File: src/rtl/shared_pkg.sv
// Shared types and constants for the parametrised SPI slave:
// FSM state encoding, command codes and the command-bit check.
package shared_pkg;

   localparam int DEF_DATA_WIDTH = 8;
   localparam int DEF_TX_TIMEOUT = 16;

   typedef enum logic [2:0] {
      IDLE      = 3'd0,
      CHK_CMD   = 3'd1,
      WRITE     = 3'd2,
      READ_ADD  = 3'd3,
      READ_DATA = 3'd4,
      TX_WAIT   = 3'd5,
      TX_SHIFT  = 3'd6,
      HOLD      = 3'd7
   } state_e;

   localparam logic [1:0] CMD_WR_ADDR = 2'b00;
   localparam logic [1:0] CMD_WR_DATA = 2'b01;
   localparam logic [1:0] CMD_RD_ADDR = 2'b10;
   localparam logic [1:0] CMD_RD_DATA = 2'b11;

   // Second command bit must match the read flavour; writes accept either value.
   function automatic logic cmd_bit_ok(input state_e st, input logic bit_w);
      logic ok;
      case (st)
         READ_ADD:  ok = (bit_w == CMD_RD_ADDR[0]);
         READ_DATA: ok = (bit_w == CMD_RD_DATA[0]);
         default:   ok = 1'b1;
      endcase
      return ok;
   endfunction

endpackage

File: src/rtl/spi_tx_serializer.sv
// MSB-first serialiser for read data: loads a word, drives it on MISO for
// DATA_WIDTH cycles, flags the final bit with done, then idles MISO low.
module spi_tx_serializer
   import shared_pkg::*;
#(
   parameter int DATA_WIDTH = DEF_DATA_WIDTH
) (
   input  logic                  clk,
   input  logic                  rst_n,
   input  logic                  clr,
   input  logic                  load,
   input  logic [DATA_WIDTH-1:0] tx_data,
   output logic                  MISO,
   output logic                  done
);

   localparam int CW = (DATA_WIDTH > 1) ? $clog2(DATA_WIDTH) : 1;

   logic [DATA_WIDTH-1:0] shift_r;
   logic [CW-1:0]         cnt_r;
   logic                  active_r;
   logic                  miso_r;

   assign done = active_r && (cnt_r == CW'(DATA_WIDTH - 1));
   assign MISO = miso_r;

   // Shift engine; the first bit is presented in the cycle right after load.
   always_ff @(posedge clk or negedge rst_n) begin
      if (!rst_n) begin
         shift_r  <= '0;
         cnt_r    <= '0;
         active_r <= 1'b0;
         miso_r   <= 1'b0;
      end else if (load) begin
         shift_r  <= tx_data << 1;
         cnt_r    <= '0;
         active_r <= 1'b1;
         miso_r   <= tx_data[DATA_WIDTH-1];
      end else if (clr || done) begin
         shift_r  <= '0;
         cnt_r    <= '0;
         active_r <= 1'b0;
         miso_r   <= 1'b0;
      end else if (active_r) begin
         shift_r  <= shift_r << 1;
         cnt_r    <= cnt_r + CW'(1);
         active_r <= 1'b1;
         miso_r   <= shift_r[DATA_WIDTH-1];
      end else begin
         shift_r  <= shift_r;
         cnt_r    <= '0;
         active_r <= 1'b0;
         miso_r   <= 1'b0;
      end
   end

endmodule

File: src/rtl/spi_slave_param.sv
// Parametrised SPI slave: frame FSM, MOSI deserialiser, read-data timeout and
// status pulses; MISO serialisation is delegated to spi_tx_serializer.
module spi_slave_param
   import shared_pkg::*;
#(
   parameter int DATA_WIDTH = DEF_DATA_WIDTH,
   parameter int TX_TIMEOUT = DEF_TX_TIMEOUT
) (
   input  logic                  clk,
   input  logic                  rst_n,
   input  logic                  SS_n,
   input  logic                  MOSI,
   output logic                  MISO,
   output logic [DATA_WIDTH+1:0] rx_data,
   output logic                  rx_valid,
   input  logic [DATA_WIDTH-1:0] tx_data,
   input  logic                  tx_valid,
   output logic                  busy,
   output logic                  frame_err,
   output logic                  rd_timeout
);

   localparam int FW = DATA_WIDTH + 2;
   localparam int BW = $clog2(DATA_WIDTH + 2);
   localparam int TW = $clog2(TX_TIMEOUT + 1);

   state_e          state_r, state_s;
   logic [BW-1:0]   bit_cnt_r, bit_cnt_s;
   logic [TW-1:0]   tmo_cnt_r, tmo_cnt_s, tmo_inc_s;
   logic            rd_seen_r, rd_seen_s;
   logic            cmd_bad_r, cmd_bad_s;
   logic [FW-2:0]   shift_r;
   logic [FW-1:0]   frame_s;
   logic [FW-1:0]   rx_data_r;
   logic            rx_valid_r, frame_err_r, rd_timeout_r, busy_r;
   logic            rx_upd_s, rx_valid_s, frame_err_s, rd_timeout_s;
   logic            load_s, clr_s, tx_done_s, last_bit_s;

   assign frame_s    = {shift_r, MOSI};
   assign last_bit_s = (bit_cnt_r == BW'(DATA_WIDTH));
   assign tmo_inc_s  = tmo_cnt_r + TW'(1);

   assign rx_data    = rx_data_r;
   assign rx_valid   = rx_valid_r;
   assign frame_err  = frame_err_r;
   assign rd_timeout = rd_timeout_r;
   assign busy       = busy_r;

   // Next-state and pulse decode; an SS_n release mid-frame always wins.
   always_comb begin
      state_s      = state_r;
      bit_cnt_s    = '0;
      tmo_cnt_s    = '0;
      rd_seen_s    = rd_seen_r;
      cmd_bad_s    = cmd_bad_r;
      rx_upd_s     = 1'b0;
      rx_valid_s   = 1'b0;
      frame_err_s  = 1'b0;
      rd_timeout_s = 1'b0;
      load_s       = 1'b0;
      clr_s        = 1'b0;
      case (state_r)
         IDLE: begin
            if (!SS_n) state_s = CHK_CMD;
            else       state_s = IDLE;
         end
         CHK_CMD: begin
            if (SS_n) begin
               state_s     = IDLE;
               frame_err_s = 1'b1;
            end else begin
               cmd_bad_s = 1'b0;
               if (!MOSI)          state_s = WRITE;
               else if (rd_seen_r) state_s = READ_DATA;
               else                state_s = READ_ADD;
            end
         end
         WRITE, READ_ADD, READ_DATA: begin
            if (SS_n) begin
               state_s     = IDLE;
               frame_err_s = 1'b1;
            end else if (last_bit_s) begin
               if (cmd_bad_r) begin
                  frame_err_s = 1'b1;
                  state_s     = HOLD;
               end else begin
                  rx_upd_s   = 1'b1;
                  rx_valid_s = 1'b1;
                  case (state_r)
                     READ_ADD: begin
                        rd_seen_s = 1'b1;
                        state_s   = HOLD;
                     end
                     READ_DATA: state_s = TX_WAIT;
                     default:   state_s = HOLD;
                  endcase
               end
            end else begin
               bit_cnt_s = bit_cnt_r + BW'(1);
               if ((bit_cnt_r == '0) && !cmd_bit_ok(state_r, MOSI)) cmd_bad_s = 1'b1;
               else                                                 cmd_bad_s = cmd_bad_r;
            end
         end
         TX_WAIT: begin
            if (SS_n) begin
               state_s     = IDLE;
               frame_err_s = 1'b1;
            end else if (tx_valid) begin
               load_s  = 1'b1;
               state_s = TX_SHIFT;
            end else if (tmo_inc_s == TW'(TX_TIMEOUT)) begin
               rd_timeout_s = 1'b1;
               rd_seen_s    = 1'b0;
               state_s      = HOLD;
            end else begin
               tmo_cnt_s = tmo_inc_s;
            end
         end
         TX_SHIFT: begin
            if (SS_n) begin
               state_s     = IDLE;
               frame_err_s = 1'b1;
               clr_s       = 1'b1;
            end else if (tx_done_s) begin
               rd_seen_s = 1'b0;
               state_s   = HOLD;
            end else begin
               state_s = TX_SHIFT;
            end
         end
         HOLD: begin
            if (SS_n) state_s = IDLE;
            else      state_s = HOLD;
         end
         default: state_s = IDLE;
      endcase
   end

   // State, counters, deserialiser and registered status outputs.
   always_ff @(posedge clk or negedge rst_n) begin
      if (!rst_n) begin
         state_r      <= IDLE;
         bit_cnt_r    <= '0;
         tmo_cnt_r    <= '0;
         rd_seen_r    <= 1'b0;
         cmd_bad_r    <= 1'b0;
         shift_r      <= '0;
         rx_data_r    <= '0;
         rx_valid_r   <= 1'b0;
         frame_err_r  <= 1'b0;
         rd_timeout_r <= 1'b0;
         busy_r       <= 1'b0;
      end else begin
         state_r      <= state_s;
         bit_cnt_r    <= bit_cnt_s;
         tmo_cnt_r    <= tmo_cnt_s;
         rd_seen_r    <= rd_seen_s;
         cmd_bad_r    <= cmd_bad_s;
         shift_r      <= frame_s[FW-2:0];
         rx_valid_r   <= rx_valid_s;
         frame_err_r  <= frame_err_s;
         rd_timeout_r <= rd_timeout_s;
         busy_r       <= (state_s != IDLE);
         if (rx_upd_s) rx_data_r <= frame_s;
         else          rx_data_r <= rx_data_r;
      end
   end

   spi_tx_serializer #(
      .DATA_WIDTH (DATA_WIDTH)
   ) u_tx (
      .clk     (clk),
      .rst_n   (rst_n),
      .clr     (clr_s),
      .load    (load_s),
      .tx_data (tx_data),
      .MISO    (MISO),
      .done    (tx_done_s)
   );

endmodule

File: config.mk
export PLATFORM = asap7
export DESIGN_NAME = spi_slave_param
export DESIGN_NICKNAME = d
export VERILOG_FILES = /design/src/rtl/shared_pkg.sv /design/src/rtl/spi_tx_serializer.sv /design/src/rtl/spi_slave_param.sv
export SDC_FILE = /design/constraint.sdc
export NUM_CORES = 1
export LEC_CHECK = 0
export BUFFER_PORTS_ARGS = -buffer_cell BUFx2_ASAP7_75t_R
export CAP_MARGIN = 10
export CORE_ASPECT_RATIO = 0.6
export CORE_MARGIN = 2.5
export CORE_UTILIZATION = 53
export CORNER = WC
export DETAILED_ROUTE_END_ITERATION = 6
export MAX_ROUTING_LAYER = M5
export PLACE_DENSITY_LB_ADDON = 0.25
export SKIP_LAST_GASP = 1
export SLEW_MARGIN = 20
export SYNTH_ARGS = -nofsm -noshare
export SYNTH_HDL_FRONTEND = slang
export SYNTH_SLANG_ARGS = --single-unit
export TNS_END_PERCENT = 5
File: constraint.sdc
# times in ps, capacitances in fF
create_clock -name clk -period 550 [get_ports clk]
set_input_delay 82.5 -clock clk [delete_from_list [all_inputs] [get_ports clk]]
set_output_delay 82.5 -clock clk [all_outputs]
set_load 2 [all_outputs]
==> summary.md, run 1 <==
| Metric | Value |
|---|---|
| GRT overflow | `0` |
| Top cell type's share of synthesized area | `54.63%` |
| Final worst-path cycle share | `84.62%` |
| # rows | `22` |
| Crit Path Class | `reg2reg` |
| PwrDens | `4693 mW/mm^2` |
| Fraction of registers with async set/reset | `100.0%` |
| Startpoint Class | `register` |
| Nets | `314` |
| Setup Viol. Count Final | `0` |
| Max cap viols | `0` |
| DRC Markers | `0` |
| WL/cell | `1.723 um` |
| Ys flop type | `DFFASRHQNx1` |
| Drt first pass iters | `2` |
| H-tree levels | `2` |
| Gpl congestion | `0.5973` |
| Leakage power | `343.6 nW` |
| Register area | `18.57 um^2` |
| Post-cts resize count | `0` |
| Crit-path cells | `NAND3x1, OR4x1, AO21x1, BUFx2, AND2x2, AOI21x1` |
| Antenna Cells | `0` |
| Num CTS Buffers | `5` |
| Die ar. | `171.9 um^2` |
| Slew Limit Fails | `0` |
| Slew headroom | `a little over a third` |
| Count of warnings emitted by yosys | `1` |
| Syn avg cell area | `0.1511 um^2` |
| Filler Cell Count | `~330` |
| Total power | `0.1846 mW` |
| DR vias/cell | `6.540` |
| Chip width | `between 15 and 20 um` |
| Setup bufs post-CTS | `0` |
| Max Fclk | `2.149 GHz` |
| First-pass GRT wire length | `946 um` |
| RSZ-0062 raised after global routing | `false` |
| Setup Skew | `9.726 ps` |
| ANT nets after route | `0` |
| Skew-Pair Late Insertion Delay | `~84 ps` |
| Core area | `60.94 um^2` |
| Clk buf depth | `2` |
| CTS tree | `built` |
| Largest net degree at the start of global routing | `32` |
| Ranking of synthesized cells by area | `DFFASRHQNx1, INVx1, NAND2x1` |
| Most frequent cell after synthesis | `DFFASRHQNx1` |
| Final-report hold violation count | `0` |
| Initial core utilization | `55.79%` |
| Area of the mapped netlist | `34.00 um^2` |
| Gate Count Post-Synth | `225` |
| IO Count | `28` |
| Clk root buf | `BUFx2` |
| Critical path arrival | `524 ps` |
| Area Growth Syn to Fin | `15.69%` |
| Clk sinks | `49` |
| Sequential fraction of the synthesis area | `54.63%` |
| Flops & latches, synth | `49` |
| Tightest Hold Check Type | `in2reg` |
| CP Capture Type | `register` |
| Initial DRC Count | `75` |
| Crit path largest cell delay | `between 100 and 150 ps` |
| Placed wire-length estimate | `460.8 um` |
| Total track usage | `5.599%` |
| CTS clock-pin slew for the worst setup and hold paths | `67 ps` |
| Leading area contributor after synthesis | `DFFASRHQNx1` |
| Vias in the first global route | `1918` |
| Port bufs | `27` |
| CP max-delay cell | `DFFASRHQNx1` |
| Status | `completed` |
| Sum Neg Setup Slack | `0 ps` |
| Die H | `11.20 um` |
| Via count | `2263` |
| Drt total wl | `596 um` |
| Worst slew pin tran | `206.2 ps` |
| Most frequent cells after synthesis | `DFFASRHQNx1, INVx1, NAND2x1` |
| Max FO, Critical Path | `15` |
| Share of cells above drive strength 1 | `27.48%` |
| Multi-input gate area | `12.47 um^2` |
| Critical Path RT | `608 ps` |
| Library cells used by synthesis | `31` |
| Crit path time final | `465.4 ps` |
| VDD IR max | `3.515 mV` |
==> registers in the layout (all words and copies together) (netlist names), 3 cells and up <==
register / cells
tmo_cnt_r: 5
u_tx.cnt_r: 3
shift_r: 9
bit_cnt_r: 4
rx_data: 10
state_r: 3
u_tx.shift_r: 7
==> layout make-up <==
class,instances,area share [%]
Tap cell,44,3.262
Clock inverter,2,0.4448
Timing Repair Buffer,32,5.967
Tie cell,49,5.448
Multi-Input combinational cell,121,31.69
Clock buffer,6,1.112
Inverter,43,4.855
Sequential cell,49,47.22
==> cells in the final DEF, fill, tap and decap left out <==
master	instances
INVx1	41
OA21x2	15
NAND2x1	19
AO221x1	1
AOI221x1	1
AO32x1	2
XOR2x2	4
NAND2x2	1
DFFASRHQNx1	49
OR3x1	7
OR4x1	6
TIEHIx1	49
OR2x2	3
NAND3x1	1
AND4x1	5
OAI21x1	4
BUFx3	1
OA211x2	9
INVx5	1
AO21x2	1
AND3x1	11
NOR2x1	7
AOI211x1	1
AO22x1	7
INVx2	2
INVx3	1
AO21x1	6
BUFx2	37
OR5x1	1
AOI21x1	1
AND2x2	8
==> worst max-delay path, delay by kind of cell (launching register included) <==
kind	cells	cell delay, ps
buffers and inverters	1	70
and+or+nand+nor	3	155
AOI/OAI and AO/OA	2	76
DFF	1	133
==> where the power goes <==
part	switching, mW	internal (mW)	total [mW]
combinational	0.0288	0.0301	0.0592
clock	0.0256	0.0104	0.0360
sequential	0.0107	0.0786	0.0894
total	0.0651	0.119	0.185
==> through the flow <==
step / hold slack [ps] / instances / instance area (um^2) / utilization (%) / setup WS, ps
2_1_floorplan: 54.25 / 273 / 36.10 / - / 138.3
3_3_place_gp: 71.84 / 337 / 38.65 / 63.42 / 107.6
3_5_place_dp: 72.33 / 337 / 38.65 / 63.42 / 99.72
4_1_cts: 13.51 / 346 / 39.34 / 64.55 / 88.22
5_1_grt: 9.526 / 346 / 39.34 / 64.55 / 68.85
6_report: 16.24 / 346 / 39.34 / 64.55 / 84.58
==> cell families after synthesis <==
logic type,share of synthesized area [%]
other,0.1286
AND/OR/NAND/NOR,18.70
AO/OA/AOI/OAI,16.08
XOR/XNOR,1.887
flip-flops,54.63
buffers and inverters,8.576
==> worst paths after layout <==
kind / depth (start not counted) / slack [ps] / endpoint / start
setup / recovery: 6 / 85 / rx_data[9] / bit_cnt_r[0]
hold / removal: 2 / 16 / u_tx.MISO / tx_data[7]
setup reg to reg: 6 / 85 / rx_data[9] / bit_cnt_r[0]
hold reg to reg: 1 / 60 / shift_r[5] / shift_r[4]
max in group asynchronous: 2 / 377 / state_r[0] / rst_n
min in group asynchronous: 1 / 20 / u_tx.shift_r[6] / rst_n
==> timing repair <==
item,4_1_cts,5_1_grt
hold buffers,1,0
setup endpoints to repair,0,0
endpoints found under the hold margin,1,0
==> per-layer routing <==
metal | GRT usage, % | up-vias | wire, um
M6 | - | 0 | 0
M1 | - | 839 | -
M7 | - | - | 0
M5 | 1.786 | 0 | 34
M2 | 11.38 | 1238 | 254
M4 | 1.553 | 25 | 68
M3 | 6.599 | 161 | 239
Power figures use the tool's default switching activity.
==> run 2, diff against run 1 <==
==> constraint.sdc (replaced) <==
# times in ps, capacitances in fF
create_clock -name clk -period 470 [get_ports clk]
set_input_delay 70.5 -clock clk [delete_from_list [all_inputs] [get_ports clk]]
set_output_delay 70.5 -clock clk [all_outputs]
set_load 2 [all_outputs]
==> run 2 against run 1 <==
Net effect:
- via count increased by 1.1%
- sequential power increased by 17%
- fmax increased by 7.3%
- first-iteration DRC count decreased by 24%
- worst hold slack got worse by 10 ps
- cell count increased by 2.3%
- count of clock-buffer cells in the layout unchanged
- sequential share of layout area decreased by 0.71 points
- global-route usage decreased by 0.065 points
- die area unchanged
- highest routed layer unchanged
==> summary.md, run 2 (synthesis gave the netlist of run 1 again) <==
| Metric | Value |
|---|---|
| Status | `completed` |
| Total track usage | `5.534%` |
| PwrDens | `5486 mW/mm^2` |
| Crit path time final | `433.7 ps` |
| Critical Path RT | `530 ps` |
| Routed M3 length | `roughly 250 um` |
| Port bufs | `27` |
| Setup Viol. Count Final | `0` |
| FF-to-FF Start | `state_r[0]` |
| Startpoint Class | `register` |
| Worst r2r dst | `rx_data[0]` |
| CTS clock-pin slew for the worst setup and hold paths | `between 60 and 70 ps` |
| DRC Markers | `0` |
| Leakage power | `354.6 nW` |
| Worst slew pin tran | `approximately 150 ps` |
| Chip width | `15.34 um` |
| Register-to-Register Path Depth | `6` |
| Die H | `11.20 um` |
| Max reg flops | `10` |
| Antenna Cells | `0` |
| Slew Limit Fails | `0` |
| Core area | `60.94 um^2` |
| Largest net degree at the start of global routing | `33` |
| R2r setup slk | `36 ps` |
| ANT nets after route | `0` |
| Area of placed instances | `39.03 um^2` |
| WL/cell | `1.695 um` |
| Die ar. | `about 170 um^2` |
| Max FO, Critical Path | `19` |
| First-pass GRT wire length | `944 um` |
| IO Count | `28` |
| GRT overflow | `0` |
| Clk root buf | `BUFx2` |
| Final-report hold violation count | `0` |
| Critical path arrival | `about 490 ps` |
| Drt total wl | `600 um` |
| Num CTS Buffers | `5` |
| Placed wire-length estimate | `462.3 um` |
| Crit Path Class | `reg2reg` |
| Max Fclk | `2.306 GHz` |
| Clk sinks | `between 40 and 50` |
| Most frequent cells in the layout | `DFFASRHQNx1, TIEHIx1, BUFx2` |
| Sum Neg Setup Slack | `0 ps` |
| M2 wire length | `238 um` |
| CP Capture Type | `register` |
| Clk buf depth | `2` |
| Gpl congestion | `between 0.5 and 0.6` |
| Setup bufs post-CTS | `0` |
| Share of cells above drive strength 1 | `around 29%` |
| Via count | `2288` |
| Post-cts resize count | `0` |
| Slew headroom | `53.07%` |
| Max cap viols | `0` |
| VDD IR max | `4.055 mV` |
| Initial core utilization | `55.79%` |
| Tightest Hold Check Type | `in2async` |
| Initial DRC Count | `57` |
| Final worst-path cycle share | `92.27%` |
| # rows | `22` |
| DR WL M4 | `roughly 80 um` |
| Vias in the first global route | `1943` |
| Crit path capture | `rx_data[0]` |
| CTS tree | `built` |
| Skew-Pair Late Insertion Delay | `around 86 ps` |
| Final instance area | `39.93 um^2` |
| Setup Skew | `approximately 10 ps` |
| Critical path launch point | `state_r[0]` |
| RSZ-0062 raised after global routing | `false` |
| H-tree levels | `2` |
| Area Growth Syn to Fin | `17.45%` |
| DR vias/cell | `6.463` |
| Drt first pass iters | `4` |
| Nets | `322` |
==> run 2: per-stage QoR <==
stage	utilization (%)	hold slack [ps]	total power, mW	setup slack, ps	std cells
after floorplan	-	42.25	0.1647	58.29	273
final	65.53	6.099	0.2191	36.33	354
after CTS	65.29	2.191	0.2193	38.29	352
after global routing	65.53	3.038	0.2275	23.43	354
after detailed placement	64.04	72.56	0.1778	50.63	342
after global placement	64.04	71.33	0.1770	57.07	342
==> run 2: worst min-delay path by stage <==
stage               start               to  slack [ps]  cells past startpoint
2_1_floorplan       rst_n     bit_cnt_r[0]          42                      0
3_3_place_gp   shift_r[4]       shift_r[5]          71                      1
3_5_place_dp   shift_r[7]       shift_r[8]          73                      1
4_1_cts        tx_data[0]  u_tx.shift_r[1]           2                      2
5_1_grt             rst_n       rx_data[9]           3                      2
6_report            rst_n  u_tx.shift_r[6]           6                      2
==> run 2: layer usage <==
| layer | part of all wire, % | up-vias | track usage (%) |
|---|---|---|---|
| M6 | 0 | 0 | - |
| M7 | 0 | - | - |
| M1 | - | 855 | - |
| M4 | 13 | 22 | 1.669 |
| M3 | 41 | 172 | 6.670 |
| M2 | 40 | 1239 | 11.00 |
| M5 | 5.5 | 0 | 1.714 |
==> run 2: power by group <==
group	internal [mW]	leakage, nW	switching, mW
registers	0.0920	110	0.0129
logic	0.0367	236	0.0345
clock network	0.0121	8.49	0.0305
total	0.141	355	0.0780
==> run 2: final cells by class <==
cell class                      count  area [um^2]
Clock buffer                        6       0.4374
Clock inverter                      2       0.1750
Fill cell                         310        21.01
Inverter                           43        1.910
Multi-Input combinational cell    121        12.47
Sequential cell                    49        18.57
Tap cell                           44        1.283
Tie cell                           49        2.143
Timing Repair Buffer               40        2.945
==> run 2: worst max-delay path: stages (launching register included) <==
cell         delay (ps)
DFFASRHQNx1         150
NAND2x1              58
OR2x2                44
AO21x1               27
BUFx3                57
AND2x2               46
AO21x1               23
==> run 2: what timing repair did <==
action                                 4_1_cts  5_1_grt
setup endpoints to repair                    0        0
endpoints found under the hold margin       18        2
hold buffers                                 2        2
==> run 3, diff against run 2 <==
--- a/config.mk
+++ b/config.mk
@@ -18,5 +18,7 @@
 export SLEW_MARGIN = 20
 export SYNTH_ARGS = -nofsm -noshare
 export SYNTH_HDL_FRONTEND = slang
+export SYNTH_HIERARCHICAL = 1
+export SYNTH_MINIMUM_KEEP_SIZE = 0
 export SYNTH_SLANG_ARGS = --single-unit
 export TNS_END_PERCENT = 5
==> run 3 against run 2 <==
Net effect:
- global-route usage up 0.14 points
- fmax decreased by 3.2%
- routed wire length up 2.5%
- largest power group unchanged
- combinational power up 40%
- critical path depth is 3 higher
- sequential power increased by 4%
- setup slack lost 14 ps
- core utilization is 0.22 points higher
- clock skew up 0.35 ps
- largest cell class unchanged
- sequential share of layout area fell by 0.64 points
==> summary.md, run 3 <==
| Metric | Value |
|---|---|
| Ys flop type | `DFFASRHQNx1` |
| Max FO, Critical Path | `10` |
| Drt first pass iters | `3` |
| Share of cells above drive strength 1 | `30.13%` |
| CP max-delay cell | `DFFASRHQNx1` |
| Max Used Layer | `M5` |
| Leading area contributor after synthesis | `DFFASRHQNx1` |
| Setup Viol. Count Final | `0` |
| H-tree levels | `2` |
| Clk buf depth | `2` |
| Critical path launch point | `state_r[0]` |
| Antenna Cells | `0` |
| Port bufs | `27` |
| Clk sinks | `49` |
| Initial core utilization | `between 50% and 60%` |
| Max Fclk | `2.232 GHz` |
| CTS tree | `built` |
| FF-to-FF Start | `state_r[0]` |
| Most frequent cell after synthesis | `DFFASRHQNx1` |
| Crit path largest cell delay | `125 ps` |
| Top cell type's share of synthesized area | `53.48%` |
| Worst slew pin tran | `192.3 ps` |
| Chip width | `15.45 um` |
| GRT overflow | `0` |
| Ranking of synthesized cells by area | `DFFASRHQNx1, INVx1, AND3x1` |
| WL/cell | `between 1.5 and 2 um` |
| Slew headroom | `between 30% and 40%` |
| Worst r2r dst | `u_tx/shift_r[2]` |
| Critical Path RT | `about 560 ps` |
| IO Count | `28` |
| Drt total wl | `615 um` |
| Die ar. | `174.1 um^2` |
| Clock share of power | `17.2%` |
| Vias in the first global route | `2040` |
| Crit Path Class | `reg2reg` |
| Final instance area | `about 40 um^2` |
| Sequential fraction of the synthesis area | `approximately 53%` |
| Largest net degree at the start of global routing | `30` |
| Leakage power | `between 300 and 400 nW` |
| Gate Count Post-Synth | `approximately 230` |
| Reg power frac | `43.1%` |
| Area of placed instances | `39.42 um^2` |
| Register-to-Register Path Depth | `9` |
| Num CTS Buffers | `5` |
| CTS clock-pin slew for the worst setup and hold paths | `73 ps` |
| Post-cts resize count | `0` |
| Count of warnings emitted by yosys | `33` |
| Crit-path cells | `INVx4, NAND2x1, OR3x1, OR2x2, INVx2, NOR2x2, BUFx6f, AO22x1, OA22x2` |
| Area of the mapped netlist | `around 35 um^2` |
| PwrDens | `just over 6000 mW/mm^2` |
| R2r setup slk | `22 ps` |
| Switching power total | `0.09206 mW` |
| Area Growth Syn to Fin | `16.58%` |
| ANT nets after route | `0` |
| Max cap viols | `0` |
| Status | `completed` |
| Via count | `2243` |
| WHS | `5.383 ps` |
| Internal | `around 0.16 mW` |
| Core area | `roughly 62 um^2` |
| Routed M3 length | `283 um` |
| Combinational Power Share | `a little under 40%` |
| Startpoint Class | `register` |
| Setup Skew | `about 10 ps` |
| Fraction of registers with async set/reset | `100.0%` |
| Filler Cell Count | `350` |
| # rows | `22` |
| Nets | `around 320` |
| Max reg flops | `10` |
| M2 wire length | `242 um` |
| Final worst-path cycle share | `95.33%` |
| Most frequent cells in the layout | `DFFASRHQNx1, TIEHIx1, BUFx2` |
| Skew-Pair Late Insertion Delay | `88 ps` |
| Syn avg cell area | `approximately 0.15 um^2` |
| First-pass GRT wire length | `between 900 and 1000 um` |
| Placed wire-length estimate | `around 480 um` |
| DR WL M4 | `roughly 64 um` |
| Crit path time final | `~450 ps` |
| Sum Neg Setup Slack | `0 ps` |
| Crit path capture | `u_tx/shift_r[2]` |
| Slew Limit Fails | `0` |
| Flops & latches, synth | `slightly below 50` |
| VDD IR max | `4.247 mV` |
| Gpl congestion | `0.5788` |
| Final-report hold violation count | `0` |
| RSZ-0062 raised after global routing | `false` |
| Total track usage | `roughly 5.7%` |
| Most frequent cells after synthesis | `DFFASRHQNx1, INVx1, AND3x1` |
| Switching Fraction | `a little over a third` |
| CP Capture Type | `register` |
| Critical path arrival | `543 ps` |
| DRC Markers | `0` |
| Library cells used by synthesis | `34` |
| Tightest Hold Check Type | `in2async` |
| DR vias/cell | `roughly 6.3` |
| Die H | `11.27 um` |
| Initial DRC Count | `121` |
| Clk root buf | `BUFx2` |
-- run 3: changes by cell type in the layout (fill, tap and decap cells not counted), moves of 2 or more --
cell | before | now
AND2x2 | 8 | 4
AND3x1 | 11 | 20
AND4x1 | 5 | 1
INVx3 | 0 | 2
NAND2x1 | 19 | 16
OA211x2 | 9 | 4
OA21x2 | 15 | 11
OA22x2 | 0 | 7
OR2x2 | 3 | 5
OR4x1 | 6 | 2
-- run 3: routing by layer --
metal  up-vias  global-route usage, %
M1         858                      -
M2        1218                  10.53
M3         147                  7.759
M4          20                  1.661
M5           0                  1.328
M6           0                      -
M7           -                      -
-- run 3: cells by family after synthesis --
group,after synthesis,share of synthesized area [%]
xor+xnor,4,1.847
other cells,2,0.2519
compound gates,46,15.83
simple gates,68,17.97
fa+ha+maj,1,0.3778
flops,49,53.48
buf+inv,57,10.24
-- run 3: area by class of cell --
| type | count | area, um^2 | area share (%) |
|---|---|---|---|
| Clock inverter | 3 | 0.2624 | 0.6482 |
| Clock buffer | 5 | 0.3645 | 0.9003 |
| Tie cell | 49 | 2.143 | 5.293 |
| Timing Repair Buffer | 43 | 3.266 | 8.066 |
| Sequential cell | 49 | 18.57 | 45.88 |
| Inverter | 44 | 2.027 | 5.005 |
| Multi-Input combinational cell | 119 | 12.57 | 31.04 |
| Tap cell | 44 | 1.283 | 3.169 |
-- run 3: critical path: cells and delay by family (launching register included) --
family	cells	cell delay [ps]
simple gates	4	156
flops	1	125
buf+inv	3	95
compound gates	2	79
-- run 3: timing repair --
action                                  in CTS  in global routing
setup buffers                                0                  2
hold endpoints to repair                     3                  0
endpoints found under the setup margin       0                  6
hold buffers                                 3                  0
-- run 3: how the worst min path moves through the flow --
| stage | endpoint | startpoint | slack, ps | depth (start not counted) |
|---|---|---|---|---|
| after CTS | shift_r[0] | MOSI | 7 | 2 |
| after global placement | shift_r[3] | shift_r[2] | 79 | 1 |
| after detailed placement | shift_r[2] | shift_r[1] | 79 | 1 |
| after floorplan | bit_cnt_r[0] | rst_n | 42 | 0 |
| final | busy | rst_n | 5 | 1 |
| after global routing | shift_r[0] | MOSI | 0.7 | 2 |
-- run 3: power by group through the flow --
stage                     registers [mW]  clock network [mW]  logic [mW]
after floorplan                    0.109                   0      0.0908
after global placement             0.111                   0      0.0980
after detailed placement           0.111                   0      0.0986
after CTS                          0.108              0.0442      0.0992
after global routing               0.110              0.0473       0.106
final                              0.109              0.0435       0.100
-- run 3: metrics by stage --
stage	total power, mW	setup WS (ps)	utilization (%)	std cells
detailed placement	0.2095	29.00	64.02	343
finish	0.2523	21.96	65.74	356
global placement	0.2087	34.60	64.02	343
global route	0.2627	5.494	65.74	356
floorplan	0.1994	22.84	-	274
CTS	0.2518	17.00	65.39	354
